File: src/rtl/scoreboard.sv
// ---------------------------------------------------------------------------
// scoreboard -- register-hazard interlock for the rv32 pipeline
//
// Purpose
//   Operand forwarding chooses where a source operand comes from. This block
//   chooses when decode may issue. It keeps, for each architectural register,
//   a count of writes in flight (wcnt) and of loads that have not yet left
//   the memory stage (lcnt). The combinational ready output holds decode back
//   on any hazard that forwarding cannot cover.
//
// Configuration macro
//   SCOREBOARD_FORWARD_EN
//     defined   : a forwarding network is present. Only load-use hazards stall,
//                 so a source hazards while lcnt != 0.
//     undefined : there is no forwarding. A source hazards while wcnt != 0.
//                 lcnt is still maintained but is not consulted.
//
// Parameters
//   DEPTH        maximum number of in-flight writes per register
//
// Ports
//   clk          clock
//   rst          synchronous reset, active-high; clears all tracking
//   flush        pipeline flush; clears all tracking at the next edge
//   id_valid     decode holds a valid instruction
//   id_ready     issue permitted; a transfer is id_valid && id_ready
//   id_rs1/2     source register addresses
//   id_rs1/2_used  the instruction reads that source
//   id_rd        destination register address
//   id_wr        the instruction writes rd
//   id_load      the instruction is a load
//   mm_done      a load leaves the memory stage this cycle (mm_rd)
//   wb_valid     writeback retires a register write this cycle (wb_rd)
//   pending      bit i = register i has at least one write in flight (registered)
//   busy         any pending bit is set (registered)
// ---------------------------------------------------------------------------
module scoreboard #(
  parameter int DEPTH = 4
) (
  input  logic        clk,
  input  logic        rst,
  input  logic        flush,
  input  logic        id_valid,
  output logic        id_ready,
  input  logic [4:0]  id_rs1,
  input  logic [4:0]  id_rs2,
  input  logic        id_rs1_used,
  input  logic        id_rs2_used,
  input  logic [4:0]  id_rd,
  input  logic        id_wr,
  input  logic        id_load,
  input  logic        mm_done,
  input  logic [4:0]  mm_rd,
  input  logic        wb_valid,
  input  logic [4:0]  wb_rd,
  output logic [31:0] pending,
  output logic        busy
);

  localparam int              CW      = $clog2(DEPTH + 1);
  localparam logic [CW-1:0]   C_DEPTH = CW'(DEPTH);
  localparam logic [CW-1:0]   C_ONE   = CW'(1);

  // -------------------------------------------------------------------------
  // Tracking state
  // -------------------------------------------------------------------------
  logic [CW-1:0] r_wcnt      [32];
  logic [CW-1:0] r_lcnt      [32];
  logic [CW-1:0] w_wcnt_next [32];
  logic [CW-1:0] w_lcnt_next [32];
  logic [31:0]   r_pending;
  logic          r_busy;
  logic [31:0]   w_pending_next;

  // -------------------------------------------------------------------------
  // Hazard detection (combinational from registered state only)
  // -------------------------------------------------------------------------
  logic [CW-1:0] w_rs1_track;
  logic [CW-1:0] w_rs2_track;
  logic          w_hazard1;
  logic          w_hazard2;
  logic          w_structural;
  logic          w_issue;

`ifdef SCOREBOARD_FORWARD_EN
  // Integer results are forwarded; only a load still ahead of the memory
  // stage can leave a consumer without data.
  assign w_rs1_track = r_lcnt[id_rs1];
  assign w_rs2_track = r_lcnt[id_rs2];
`else
  // No forwarding: any in-flight write must reach the register file first.
  assign w_rs1_track = r_wcnt[id_rs1];
  assign w_rs2_track = r_wcnt[id_rs2];
`endif

  assign w_hazard1    = id_rs1_used && (id_rs1 != 5'd0) && (w_rs1_track != '0);
  assign w_hazard2    = id_rs2_used && (id_rs2 != 5'd0) && (w_rs2_track != '0);
  // The counter for rd is full; one more write would overflow it.
  assign w_structural = id_wr && (r_wcnt[id_rd] == C_DEPTH);

  assign id_ready = !rst && !flush && !w_hazard1 && !w_hazard2 && !w_structural;

  // Because id_ready is low during flush/reset, no issue can leak through then.
  assign w_issue  = id_valid && id_ready && id_wr && (id_rd != 5'd0);

  // -------------------------------------------------------------------------
  // Counter next-state
  //   A simultaneous increment and decrement cancel. A decrement at zero is a
  //   protocol error and the counter holds at zero. The increment saturates
  //   at DEPTH, which matters only for lcnt under a malformed retire sequence.
  // -------------------------------------------------------------------------
  function automatic logic [CW-1:0] f_count_next(
    input logic [CW-1:0] cnt,
    input logic          inc,
    input logic          dec
  );
    logic [CW-1:0] res;
    res = cnt;
    if (inc && !dec && (cnt != C_DEPTH)) begin
      res = cnt + C_ONE;
    end else if (dec && !inc && (cnt != '0)) begin
      res = cnt - C_ONE;
    end
    return res;
  endfunction

  genvar gi;
  generate
    for (gi = 0; gi < 32; gi++) begin : g_reg
      if (gi == 0) begin : g_x0
        // x0 is hardwired to zero and never carries a hazard.
        assign w_wcnt_next[gi]    = '0;
        assign w_lcnt_next[gi]    = '0;
        assign w_pending_next[gi] = 1'b0;
      end else begin : g_xn
        logic w_inc_w;
        logic w_inc_l;
        logic w_dec_w;
        logic w_dec_l;

        assign w_inc_w = w_issue && (id_rd == 5'(gi));
        assign w_inc_l = w_inc_w && id_load;
        assign w_dec_w = wb_valid && (wb_rd == 5'(gi));
        assign w_dec_l = mm_done  && (mm_rd == 5'(gi));

        // A flush wipes all tracking, and retire events in that cycle are
        // dropped along with it.
        assign w_wcnt_next[gi] = flush ? '0 : f_count_next(r_wcnt[gi], w_inc_w, w_dec_w);
        assign w_lcnt_next[gi] = flush ? '0 : f_count_next(r_lcnt[gi], w_inc_l, w_dec_l);

        assign w_pending_next[gi] = (w_wcnt_next[gi] != '0);
      end
    end
  endgenerate

  // -------------------------------------------------------------------------
  // State registers
  // -------------------------------------------------------------------------
  always_ff @(posedge clk) begin
    if (rst) begin
      for (int i = 0; i < 32; i++) begin
        r_wcnt[i] <= '0;
        r_lcnt[i] <= '0;
      end
      r_pending <= '0;
      r_busy    <= 1'b0;
    end else begin
      for (int i = 0; i < 32; i++) begin
        r_wcnt[i] <= w_wcnt_next[i];
        r_lcnt[i] <= w_lcnt_next[i];
      end
      // These flags come from next-state, so they line up with the counters.
      r_pending <= w_pending_next;
      r_busy    <= |w_pending_next;
    end
  end

  assign pending = r_pending;
  assign busy    = r_busy;

endmodule
File: config.mk
export PLATFORM = asap7
export DESIGN_NAME = scoreboard
export DESIGN_NICKNAME = d
export VERILOG_FILES = /design/src/rtl/scoreboard.sv
export SDC_FILE = /design/constraint.sdc
export NUM_CORES = 1
export LEC_CHECK = 0
export BUFFER_PORTS_ARGS = -buffer_cell BUFx4_ASAP7_75t_R
export CAP_MARGIN = 20
export CORE_ASPECT_RATIO = 0.6
export CORE_UTILIZATION = 55
export CORNER = TC
export DETAILED_ROUTE_END_ITERATION = 7
export PLACE_DENSITY = 0.84
export RECOVER_POWER = 50
export SLEW_MARGIN = 20
export SYNTH_ARGS = -nofsm -noshare
export SYNTH_HDL_FRONTEND = slang
export SYNTH_SLANG_ARGS = --single-unit
File: constraint.sdc
# times in ps, capacitances in fF
create_clock -name clk -period 870 [get_ports clk]
set_input_delay 217.5 -clock clk [delete_from_list [all_inputs] [get_ports clk]]
set_output_delay 217.5 -clock clk [all_outputs]
set_load 2 [all_outputs]
## After elaboration in Yosys (flattened, before gate mapping)

Memory sizes are Yosys's and may differ from the RTL's.
Index checks and enable logic that the tools add are counted.

| storage, ports and cells | value |
|---|---|
| RAM bits | 96 |
| output and inout port bits | 34 |
| latch bits | 0 |
| register bits | 33 |
| logic and storage cells | 653 |
| memories | 1 |
| ROM bits | 0 |
| input port bits | 35 |

Memory list:

| name | words | width | read ports | clocked after Yosys merged registers in | write ports | line | source |
|---|---|---|---|---|---|---|---|
| r_wcnt | 32 | 3 | 34 | 0 | 32 | 67 | `logic [CW-1:0] r_wcnt [32];` |

| cells by class | value |
|---|---|
| order comparisons | 0 |
| $add $sub $neg | 62 |
| reductions and logical operators | 333 |
| bitwise operators | 32 |
| muxes and demuxes | 128 |
| shift operators | 0 |
| equal/unequal tests | 94 |
| $mul | 0 |
| div/mod/pow operators | 0 |

Operator list:

| cell | count |
|---|---|
| 2-to-1 mux 3 bit | 125 |
| logical AND 1 bit | 198 |
| nonzero test 3 bit | 64 |
| equality test 5 bit, second input constant | 32 |
| adder 3 x 1 -> 3 bit, second input constant | 31 |
| != test 3 bit, second input constant | 31 |
| subtractor 3 x 1 -> 3 bit, second input constant | 31 |
| equality test 5 x 4 -> 1 bit, second input constant | 16 |
| zero test 1 bit | 67 |
| equality test 5 x 3 -> 1 bit, second input constant | 8 |
| bitwise OR 1 bit | 32 |
| OR reduction 31 bit | 1 |
| equality test 5 x 2 -> 1 bit, second input constant | 4 |
| nonzero test 5 bit | 3 |
| equality test 5 x 1 -> 1 bit, second input constant | 2 |
| equality test 3 bit, second input constant | 1 |
| 2-to-1 mux 1 bit | 3 |

## Longest topological paths before layout

Gate-level depths: netlist of the first run.

| depth | value |
|---|---|
| word-level depth | 19 |
| gate-level depth with buffers | 17 |
| mapped depth without buffers | 13 |

## Worst setup path before layout of the first run

No wires, ideal clock.

| timing path | value |
|---|---|
| path kind | input to output |
| start point | input port id_rs1[1] |
| end point | output port id_ready |
| buffers on the path | 4 |
| setup slack | 140.6 ps |
| arrival time | 511.9 ps |
| required time | 652.5 ps |
| stages on the path | 11 |
| cells stage by stage | BUFx6f > BUFx6f > NAND2x1 > OA211x2 > OR5x1 > AO21x1 > AND4x2 > OR4x2 > INVx2 > BUFx6f > BUFx3 |

| on the way | value |
|---|---|
| longest elaborated chain between the ends | 7 |
| elaborated cells on any way between the ends | 9 |
| classes of those cells | reduce/logical: 8; memory: 1 |

RTL lines:

| what | line | source |
|---|---|---|
| start, declared | 45 | `input logic [4:0] id_rs1,` |
| memory (32 x 3 bit) or nonzero test 5 bit (tied branches) | n/a |  |
| nonzero test 3 bit or logical AND 1 bit (tied branches) | 96 | `assign w_hazard1 = id_rs1_used && (id_rs1 != 5'd0) && (w_rs1_track != '0);` |
| logical AND 1 bit (*) | 96 |  |
| zero test 1 bit (*) | 101 | `assign id_ready = !rst && !flush && !w_hazard1 && !w_hazard2 && !w_structural;` |
| logical AND 1 bit (*) (3 in a row) | 101 |  |
| end, declared | 44 | `output logic id_ready,` |

Mark *: on every way between the ends. The rest lies on a longest branch, timed or not.

## Final worst setup path of the first run

| timing path | value |
|---|---|
| start point | input port id_rd[0] |
| end point | output port id_ready |

| on the way | value |
|---|---|
| longest elaborated chain between the ends | 5 |

RTL lines:

| what | line | source |
|---|---|---|
| start, declared | 49 | `input logic [4:0] id_rd,` |
| memory (32 x 3 bit) | n/a |  |
| equality test 3 bit | 99 | `assign w_structural = id_wr && (r_wcnt[id_rd] == C_DEPTH);` |
| logical AND 1 bit | 99 |  |
| zero test 1 bit | 101 |  |
| logical AND 1 bit | 101 |  |

No other way between the ends.

==> impl_metrics.yaml, run 1 <==
outcome:
  status: "completed"
timing:
  slew_headroom_pct: 25.0
  fmax_mhz: 1190
  post-route-period-util_pct: 96.8
  setup_tns_ps: 0
  maxSlewViolCount: 0
  skew_ps: 8.52
  finalCriticalPeriod_ps: 842
  rsz0062_at_grt: "no"
  whs_ps: 80.2
  hold_viol: 0
  tightest_slew_ps: 240
  setup_viol: 0
setup_path:
  reg2reg_to: "busy$_SDFF_PP0_"
  critPathLaunchType: "primary input"
  reg2reg_from: "r_wcnt[20][0]$_SDFF_PP0_"
  r2r_cells: 13
  crit_required_ps: 653
  cp-end-kind: "primary output"
  criticalPathCategory: "in2out"
  rrSetupSlack_ps: 205
  crit_fanout: 32
  critPathArrivalTime_ps: 625
synth:
  synth_area_leaders: "DFFHQNx1 (22%), NAND2x1 (7.0%), AND2x2 (5.6%)"
  yosysTopAreaCell: "DFFHQNx1"
  async_reset_ff_share_pct: 0
  syn-num-nets: 1535
  netlist.area_leader.share_pct: 21.9
  ys.flop_type: "DFFHQNx1"
  syn_avg_cell_area_sq_um: 0.111
  syn_inst: 1500
  yosysSeqAreaShare_pct: 21.9
  synth.most_common_cell: "INVx1"
  syn-cell-area_sq_um: 167
  yosysWarningCount: 1
  ys_ff_latch: 125
  synthTopCellsByCount: "INVx1 (163), NAND2x1 (134), DFFHQNx1 (125), AND2x2 (106), AND3x1 (106)"
  netlist-cell-type-count: 48
floorplan:
  ios: 69
  rows: 49
  fp.coreArea_sq_um: 296
  fp.dieW_um: 24.5
  die_h_um: 15.5
  dieArea_sq_um: 379
  start_util_pct: 56.3
route:
  wl_um: 4440
  routed_via_density: 9.02
  drtIter0Drc: 445
  drc_errors: 0
  vias: 14300
  firstDrtPassIters: 4
  final_antenna_net_count: 0
  wl_per_cell_um: 2.80
clock_network:
  cts_max_level: 4
  cts_tree: "built"
  insertion_delay_ps: 82
  postCtsSetupRepairBufs: 0
  cts-hold-fix-buffers: 0
  cts_sinks: 125
  numCtsBuffers: 17
  cts.clk_slew.worst_paths_ps: 13
  cts_buffer_depth: 2
  cts_resized: 0
  root_buffer: "BUFx8"
min_path:
  holdCritPathClass: "reg2reg"
  hold_path_end: "r_wcnt[31][2]$_SDFF_PP0_"
  min_from: "r_wcnt[31][0]$_SDFF_PP0_"
  holdPathStages: 1
place:
  io_buffers: 60
  place.gp.congestion: 0.674
  hpwl_um: 3300
global_route:
  grt_max_degree: 57
  grtUsageTotal_pct: 14.0
  grt_pass1_vias: 12200
  grt_pass1_wl_um: 6610
  overflow: 0
flow_run:
  maxCapViolCount: 0
cells_and_area:
  synthToLayoutAreaGrowth_pct: 5.12
  diodes: 0
  fillCellCount: 1514
  fin_nets: 1513
  drive_gt1_share_pct: 29.1
pwr:
  p_leak_nw: 178
  ir_drop_uv: 1130
  pwr_density_cell_mw_per_mm2: 2780
metal layers:
layer / global-route usage [%] / wire length (um) / vias up
M1: - / - / 5248
M7: 0 / 0 / -
M2: 34.6 / 1470 / 7411
M6: 0 / 17 / 0
M4: 7.82 / 978 / 163
M3: 23.9 / 1860 / 1497
M5: 2.85 / 112 / 14
critical path, stage by stage:
cell     delay, ps
BUFx4           43
INVx3           46
OA211x2         57
OA33x2          43
NAND3x1         25
NOR3x1          30
OR4x2           67
INVx2           43
BUFx4           43
flip-flops by register name, indices dropped and copies added (netlist names):
| signal | flops |
|---|---|
| r_wcnt | 93 |
| busy | 1 |
| pending | 31 |
power by group:
part           switching, W   total, W  internal, W
logic             0.0000391  0.0000584    0.0000192
clock network     0.0000907   0.000257     0.000166
registers       0.000000106   0.000172     0.000172
worst max path at each step:
stage	end	start
2_1_floorplan	id_ready	id_rs1[1]
5_1_grt	id_ready	id_rd[0]
3_5_place_dp	busy$_SDFF_PP0_	id_rd[0]
3_3_place_gp	busy$_SDFF_PP0_	id_rd[0]
6_report	id_ready	id_rd[0]
4_1_cts	id_ready	id_rd[0]
kinds of logic (layout without fill, tap and decap cells):
| group | after synthesis | count (layout) | share of synthesized area, % |
|---|---|---|---|
| XOR/XNOR | 13 | 13 | 1.25 |
| adder cells (fa/ha/maj) | 5 | 5 | 0.393 |
| other | 1 | 1 | 0.0262 |
| buffers and inverters | 289 | 280 | 10.2 |
| AO/OA/AOI/OAI | 394 | 394 | 28.4 |
| AND/OR/NAND/NOR | 673 | 673 | 37.9 |
| flip-flops | 125 | 125 | 21.9 |
through the flow:
stage | total power [W] | setup slack, ps | std cells | instance area [sq um] | utilization, %
after global placement | 0.000233 | 35.4 | 1557 | 168 | 56.7
after floorplan | 0.000222 | 141 | 1500 | 167 | -
final | 0.000487 | 27.9 | 1589 | 175 | 59.1
after detailed placement | 0.000234 | 32.8 | 1557 | 168 | 56.7
after global routing | 0.000495 | 22.3 | 1589 | 175 | 59.1
after CTS | 0.000486 | 37.1 | 1589 | 175 | 59.2
layout make-up:
cell class                 instances  area (sq um)  area share (%)
multi-input combinational       1085           113            64.6
sequential                       125          36.5            20.8
timing repair buffer              81          7.84            4.47
inverter                         167          7.38            4.21
clock buffer                      24          6.65            3.79
tap                               98          2.86            1.63
clock inverter                     8         0.802           0.457
tie                                1        0.0437          0.0249
placed cells by master, fill, tap and decap left out, types with 5 or more instances in the layout:
cell type / netlist / routed
AND2x2: 106 / 106
AND3x1: 106 / 107
AND4x1: 53 / 53
AO211x2: 6 / 6
AO21x1: 82 / 82
AO221x1: 14 / 14
AO31x2: 7 / 7
AO32x1: 6 / 6
AOI211x1: 26 / 26
AOI21x1: 42 / 42
BUFx10: 0 / 6
BUFx16f: 0 / 16
BUFx2: 100 / 8
BUFx3: 15 / 13
BUFx4: 0 / 60
DFFHQNx1: 125 / 125
INVx1: 163 / 163
MAJx2: 5 / 5
NAND2x1: 134 / 134
NAND3x1: 19 / 19
NOR2x1: 63 / 63
NOR3x1: 5 / 5
OA211x2: 59 / 59
OA21x2: 77 / 77
OA31x2: 6 / 6
OA33x2: 5 / 5
OAI21x1: 47 / 47
OR2x2: 25 / 25
OR3x1: 93 / 93
OR4x1: 35 / 35
OR5x1: 24 / 24
XNOR2x2: 9 / 9
No activity file was read; power rests on OpenSTA's default activity.
==> run 2, diff against run 1 <==
--- a/config.mk
+++ b/config.mk
@@ -11,9 +11,9 @@
 export CORE_UTILIZATION = 55
 export CORNER = TC
 export DETAILED_ROUTE_END_ITERATION = 7
+export MAX_ROUTING_LAYER = M5
 export PLACE_DENSITY = 0.84
 export RECOVER_POWER = 50
-export SLEW_MARGIN = 20
 export SYNTH_ARGS = -nofsm -noshare
 export SYNTH_HDL_FRONTEND = slang
 export SYNTH_SLANG_ARGS = --single-unit
==> run 2 against run 1 <==
  * Global-route usage up 4.4 points
  * Design area increased by 0.15%
  * Core utilization up 0.088 points
  * First-iteration DRC count fell by 1.8%
  * Sequential power about the same
  * Clock power up 4%
  * Die area stayed put
  * Sequential share of layout area about the same
  * Combinational power up 0.7%
  * Largest cell class unchanged
  * Largest power group unchanged
  * Non-clock buffer count is the same
==> impl_metrics.yaml, run 2 (synthesis results as in run 1) <==
timing:
  slew_headroom_pct: 28.9
  whs_ps: 75.8
  hold_viol: 0
  setup_viol: 0
  tightest_slew_ps: 227
  post-route-period-util_pct: 98.0
  setup_tns_ps: 0
  skew_ps: 10.1
  rsz0062_at_grt: "no"
  finalCriticalPeriod_ps: 853
  fmax_mhz: 1170
  maxSlewViolCount: 0
route:
  firstDrtPassIters: 4
  wl_per_cell_um: 2.82
  final_antenna_net_count: 0
  drc_errors: 0
  vias: 14400
  wl_um: 4490
  routed_via_density: 9.06
  drtIter0Drc: 437
min_path:
  holdPathStages: 1
  min_from: "r_wcnt[31][0]$_SDFF_PP0_"
  holdCritPathClass: "reg2reg"
  hold_path_end: "r_wcnt[31][2]$_SDFF_PP0_"
pwr:
  pwr_density_cell_mw_per_mm2: 2830
  total_power_w: 0.000497
  ir_drop_uv: 1600
  p_leak_nw: 179
clock_network:
  cts-hold-fix-buffers: 0
  postCtsSetupRepairBufs: 0
  cts_resized: 0
  cts_max_level: 4
  numCtsBuffers: 17
  cts_sinks: 125
  insertion_delay_ps: 85
  cts_tree: "built"
  cts_buffer_depth: 2
  root_buffer: "BUFx8"
  cts.clk_slew.worst_paths_ps: 14
flow_run:
  maxCapViolCount: 0
floorplan:
  dieArea_sq_um: 379
  fp.coreArea_sq_um: 296
  die_h_um: 15.5
  fp.dieW_um: 24.5
  rows: 49
  ios: 69
  start_util_pct: 56.3
place:
  place.gp.congestion: 0.778
  hpwl_um: 3310
  io_buffers: 60
  dp.cells: 1557
setup_path:
  crit_fanout: 32
  crit_path_frequent_cell: "BUFx4"
  worstSetupPathDepth: 9
  cp_cell_sequence: "BUFx4, INVx3, OA211x2, OA33x2, NAND3x1, NOR3x1, OR4x2, INVx2, BUFx4"
  crit_required_ps: 653
  reg2reg_from: "r_wcnt[20][0]$_SDFF_PP0_"
  crit_family: "buffers and inverters"
  critPathArrivalTime_ps: 635
  critPathLaunchType: "primary input"
  crit_start: "id_rd[0]"
  criticalPathCategory: "in2out"
  reg2reg_to: "busy$_SDFF_PP0_"
  path_buf_inv: 4
  rrSetupSlack_ps: 201
  r2r_cells: 13
  crit_path_max_incr_delay_ps: 68
  cp-end-kind: "primary output"
  slowest_stage: "OR4x2"
global_route:
  grt_max_degree: 57
  grtUsageTotal_pct: 18.4
  grt_pass1_vias: 12200
  overflow: 0
  grt_pass1_wl_um: 6680
cells_and_area:
  diodes: 0
  top_register: "r_wcnt"
  final_cells: 1589
  final_common_cell: "INVx1"
  final_cell_mix: "INVx1 (163), NAND2x1 (134), DFFHQNx1 (125)"
  synthToLayoutAreaGrowth_pct: 5.28
  fin_nets: 1513
  largest_reg_flops: 93
  drive_gt1_share_pct: 29.1
  fillCellCount: 1541
outcome:
  status: "completed"
==> run 2: changes by cell type in the layout (fill, tap and decap cells not counted) <==
cell and delta:
BUFx10 -3, INVx3 +3, INVx5 -1, BUFx24 +2, INVx6 -1
==> run 2: area by class of cell <==
class                      count  area (sq um)  area share [%]
tie                            1        0.0437          0.0249
clock inverter                 9         0.802           0.457
tap                           98          2.86            1.63
timing repair buffer          81          7.84            4.47
multi-input combinational   1085           113            64.5
clock buffer                  23          6.91            3.94
sequential                   125          36.5            20.8
inverter                     167          7.38            4.20
==> run 2: worst max path at each step <==
stage | end | slack [ps]
after floorplan | id_ready | 141
after CTS | id_ready | 34
after global placement | busy$_SDFF_PP0_ | 35
after global routing | id_ready | 20
after detailed placement | busy$_SDFF_PP0_ | 31
final | id_ready | 17
==> run 2: layer usage <==
layer | vias to the layer above | GRT usage, % | routed length [um]
M4 | 164 | 6.89 | 934
M2 | 7481 | 35.4 | 1540
M3 | 1498 | 24.3 | 1900
M7 | - | - | 0
M1 | 5248 | - | -
M6 | 0 | - | 0
M5 | 0 | 3.13 | 114
==> run 2: power breakdown <==
group	switching (W)	internal [W]	leakage [nW]
logic	0.0000394	0.0000192	140
registers	0.000000106	0.000172	27.3
clock network	0.0000923	0.000174	11.9
==> run 2: metrics by stage <==
step | instance area, sq um | utilization (%) | setup slack, ps
2_1_floorplan | 167 | - | 141
3_3_place_gp | 168 | 56.7 | 34.9
3_5_place_dp | 168 | 56.7 | 30.9
4_1_cts | 176 | 59.3 | 34.3
5_1_grt | 176 | 59.2 | 19.8
6_report | 176 | 59.2 | 17.0
==> run 3, diff against run 2 <==
--- a/config.mk
+++ b/config.mk
@@ -12,7 +12,7 @@
 export CORNER = TC
 export DETAILED_ROUTE_END_ITERATION = 7
 export MAX_ROUTING_LAYER = M5
-export PLACE_DENSITY = 0.84
+export PLACE_DENSITY = 0.75
 export RECOVER_POWER = 50
 export SYNTH_ARGS = -nofsm -noshare
 export SYNTH_HDL_FRONTEND = slang
==> run 3 against run 2 <==
  * Power is 1.2% higher
  * Register-to-register slack worse by 43 ps
  * Core utilization grew 0.33 points
==> impl_metrics.yaml, run 3 (synthesis results as in run 1) <==
route:
  wl_per_cell_um: 2.84
  routed_via_density: 8.98
  firstDrtPassIters: 4
  final_antenna_net_count: 0
  vias: 14300
  drtIter0Drc: 576
  wl_um: 4540
  drc_errors: 0
floorplan:
  rows: 49
  dieArea_sq_um: 379
  ios: 69
  die_h_um: 15.5
  fp.dieW_um: 24.5
  start_util_pct: 56.3
  fp.coreArea_sq_um: 296
global_route:
  grtUsageTotal_pct: 18.6
  grt_max_degree: 57
  overflow: 0
  grt_pass1_wl_um: 6700
  grt_pass1_vias: 12100
cells_and_area:
  final_cell_mix: "INVx1 (163), NAND2x1 (134), DFFHQNx1 (125)"
  diodes: 0
  synthToLayoutAreaGrowth_pct: 5.86
  drive_gt1_share_pct: 29.5
  fin_nets: 1520
  final_common_cell: "INVx1"
  largest_reg_flops: 93
  top_register: "r_wcnt"
  fillCellCount: 1571
  post-route-util_pct: 59.6
timing:
  skew_ps: 12.2
  fmax_mhz: 1200
  setup_viol: 0
  post-route-period-util_pct: 95.5
  tightest_slew_ps: 212
  hold_viol: 0
  slew_headroom_pct: 33.7
  finalCriticalPeriod_ps: 831
  rsz0062_at_grt: "no"
  setup_tns_ps: 0
  maxSlewViolCount: 0
place:
  io_buffers: 60
  hpwl_um: 3400
  place.gp.congestion: 0.768
clock_network:
  cts-hold-fix-buffers: 0
  cts_buffer_depth: 2
  postCtsSetupRepairBufs: 0
  root_buffer: "BUFx8"
  cts_resized: 0
  insertion_delay_ps: 86
  cts_tree: "built"
  cts.clk_slew.worst_paths_ps: 13
  cts_sinks: 125
  numCtsBuffers: 17
  cts_max_level: 4
setup_path:
  worstSetupPathDepth: 10
  reg2reg_to: "busy$_SDFF_PP0_"
  crit_fanout: 13
  crit_required_ps: 653
  path_buf_inv: 5
  critical_path.endpoint: "id_ready"
  cp-end-kind: "primary output"
  cp_cell_sequence: "BUFx2, INVx1, BUFx2, OR3x1, OA211x2, OA211x2, AOI211x1, OR4x2, INVx2, BUFx4"
  criticalPathCategory: "in2out"
  critPathArrivalTime_ps: 613
  slowest_stage: "INVx1"
  crit_path_max_incr_delay_ps: 55
  crit_family: "buffers and inverters"
  reg2reg_from: "r_wcnt[20][0]$_SDFF_PP0_"
  r2r_cells: 13
  crit_start: "id_rs2[1]"
  rrSetupSlack_ps: 158
  critPathLaunchType: "primary input"
pwr:
  ir_drop_uv: 1300
  p_leak_nw: 180
  pwr_density_cell_mw_per_mm2: 2850
outcome:
  status: "completed"
flow_run:
  maxCapViolCount: 0
min_path:
  holdCritPathClass: "reg2reg"
[run 3: layout make-up]
type                    instances  area (sq um)  share of cell area [%]
flip-flops and latches        125          36.5                    20.6
repair buffers                 88          8.40                    4.76
well taps                      98          2.86                    1.62
clock inverters                11          1.30                   0.735
tie cells                       1        0.0437                  0.0248
clock buffers                  21          6.82                    3.86
multi-input cells            1085           113                    64.2
inverters                     167          7.38                    4.18
[run 3: per-layer routing]
layer / global-route usage (%) / vias up / wire length, um
M7: - / - / 0
M6: - / 0 / 0
M5: 2.57 / 0 / 86
M4: 7.69 / 126 / 931
M3: 23.6 / 1413 / 1870
M2: 36.7 / 7529 / 1650
M1: - / 5262 / -
[run 3: worst min path at each step]
| stage | startpoint | endpoint | slack, ps | depth (start not counted) |
|---|---|---|---|---|
| 4_1_cts | r_wcnt[16][1]$_SDFF_PP0_ | r_wcnt[16][2]$_SDFF_PP0_ | 77 | 2 |
| 3_5_place_dp | r_wcnt[25][2]$_SDFF_PP0_ | r_wcnt[25][2]$_SDFF_PP0_ | 80 | 2 |
| 2_1_floorplan | r_wcnt[23][0]$_SDFF_PP0_ | r_wcnt[23][0]$_SDFF_PP0_ | 73 | 3 |
| 6_report | r_wcnt[16][1]$_SDFF_PP0_ | r_wcnt[16][2]$_SDFF_PP0_ | 77 | 2 |
| 5_1_grt | r_wcnt[16][1]$_SDFF_PP0_ | r_wcnt[16][2]$_SDFF_PP0_ | 82 | 2 |
| 3_3_place_gp | r_wcnt[31][0]$_SDFF_PP0_ | r_wcnt[31][2]$_SDFF_PP0_ | 79 | 1 |
[run 3: worst reg2reg max path, stage by stage (launching register included)]
cell	delay [ps]
DFFHQNx1	92
AND3x1	55
NOR2x1	16
OR5x1	53
AO221x1	34
AND4x2	34
OR4x2	68
BUFx2	78
OR3x1	67
OA21x2	31
AO22x1	35
OR5x1	55
OR5x1	58
OA31x2	28
[run 3: metrics by stage]
stage | total power (W) | std cells | hold slack [ps] | worst slack [ps] | cell area [sq um]
2_1_floorplan | 0.000222 | 1500 | 72.8 | 141 | 167
3_3_place_gp | 0.000235 | 1564 | 78.7 | 26.5 | 169
3_5_place_dp | 0.000235 | 1564 | 79.7 | 19.0 | 169
4_1_cts | 0.000503 | 1596 | 77.1 | 50.9 | 177
5_1_grt | 0.000511 | 1596 | 82.5 | 38.4 | 177
6_report | 0.000503 | 1596 | 77.3 | 39.3 | 177
[run 3: power by group]
| group | internal (W) | total (W) | switching, W |
|---|---|---|---|
| clock | 0.000176 | 0.000272 | 0.0000957 |
| combinational | 0.0000197 | 0.0000593 | 0.0000395 |
| sequential | 0.000172 | 0.000172 | 0.000000106 |
| total | 0.000368 | 0.000503 | 0.000135 |
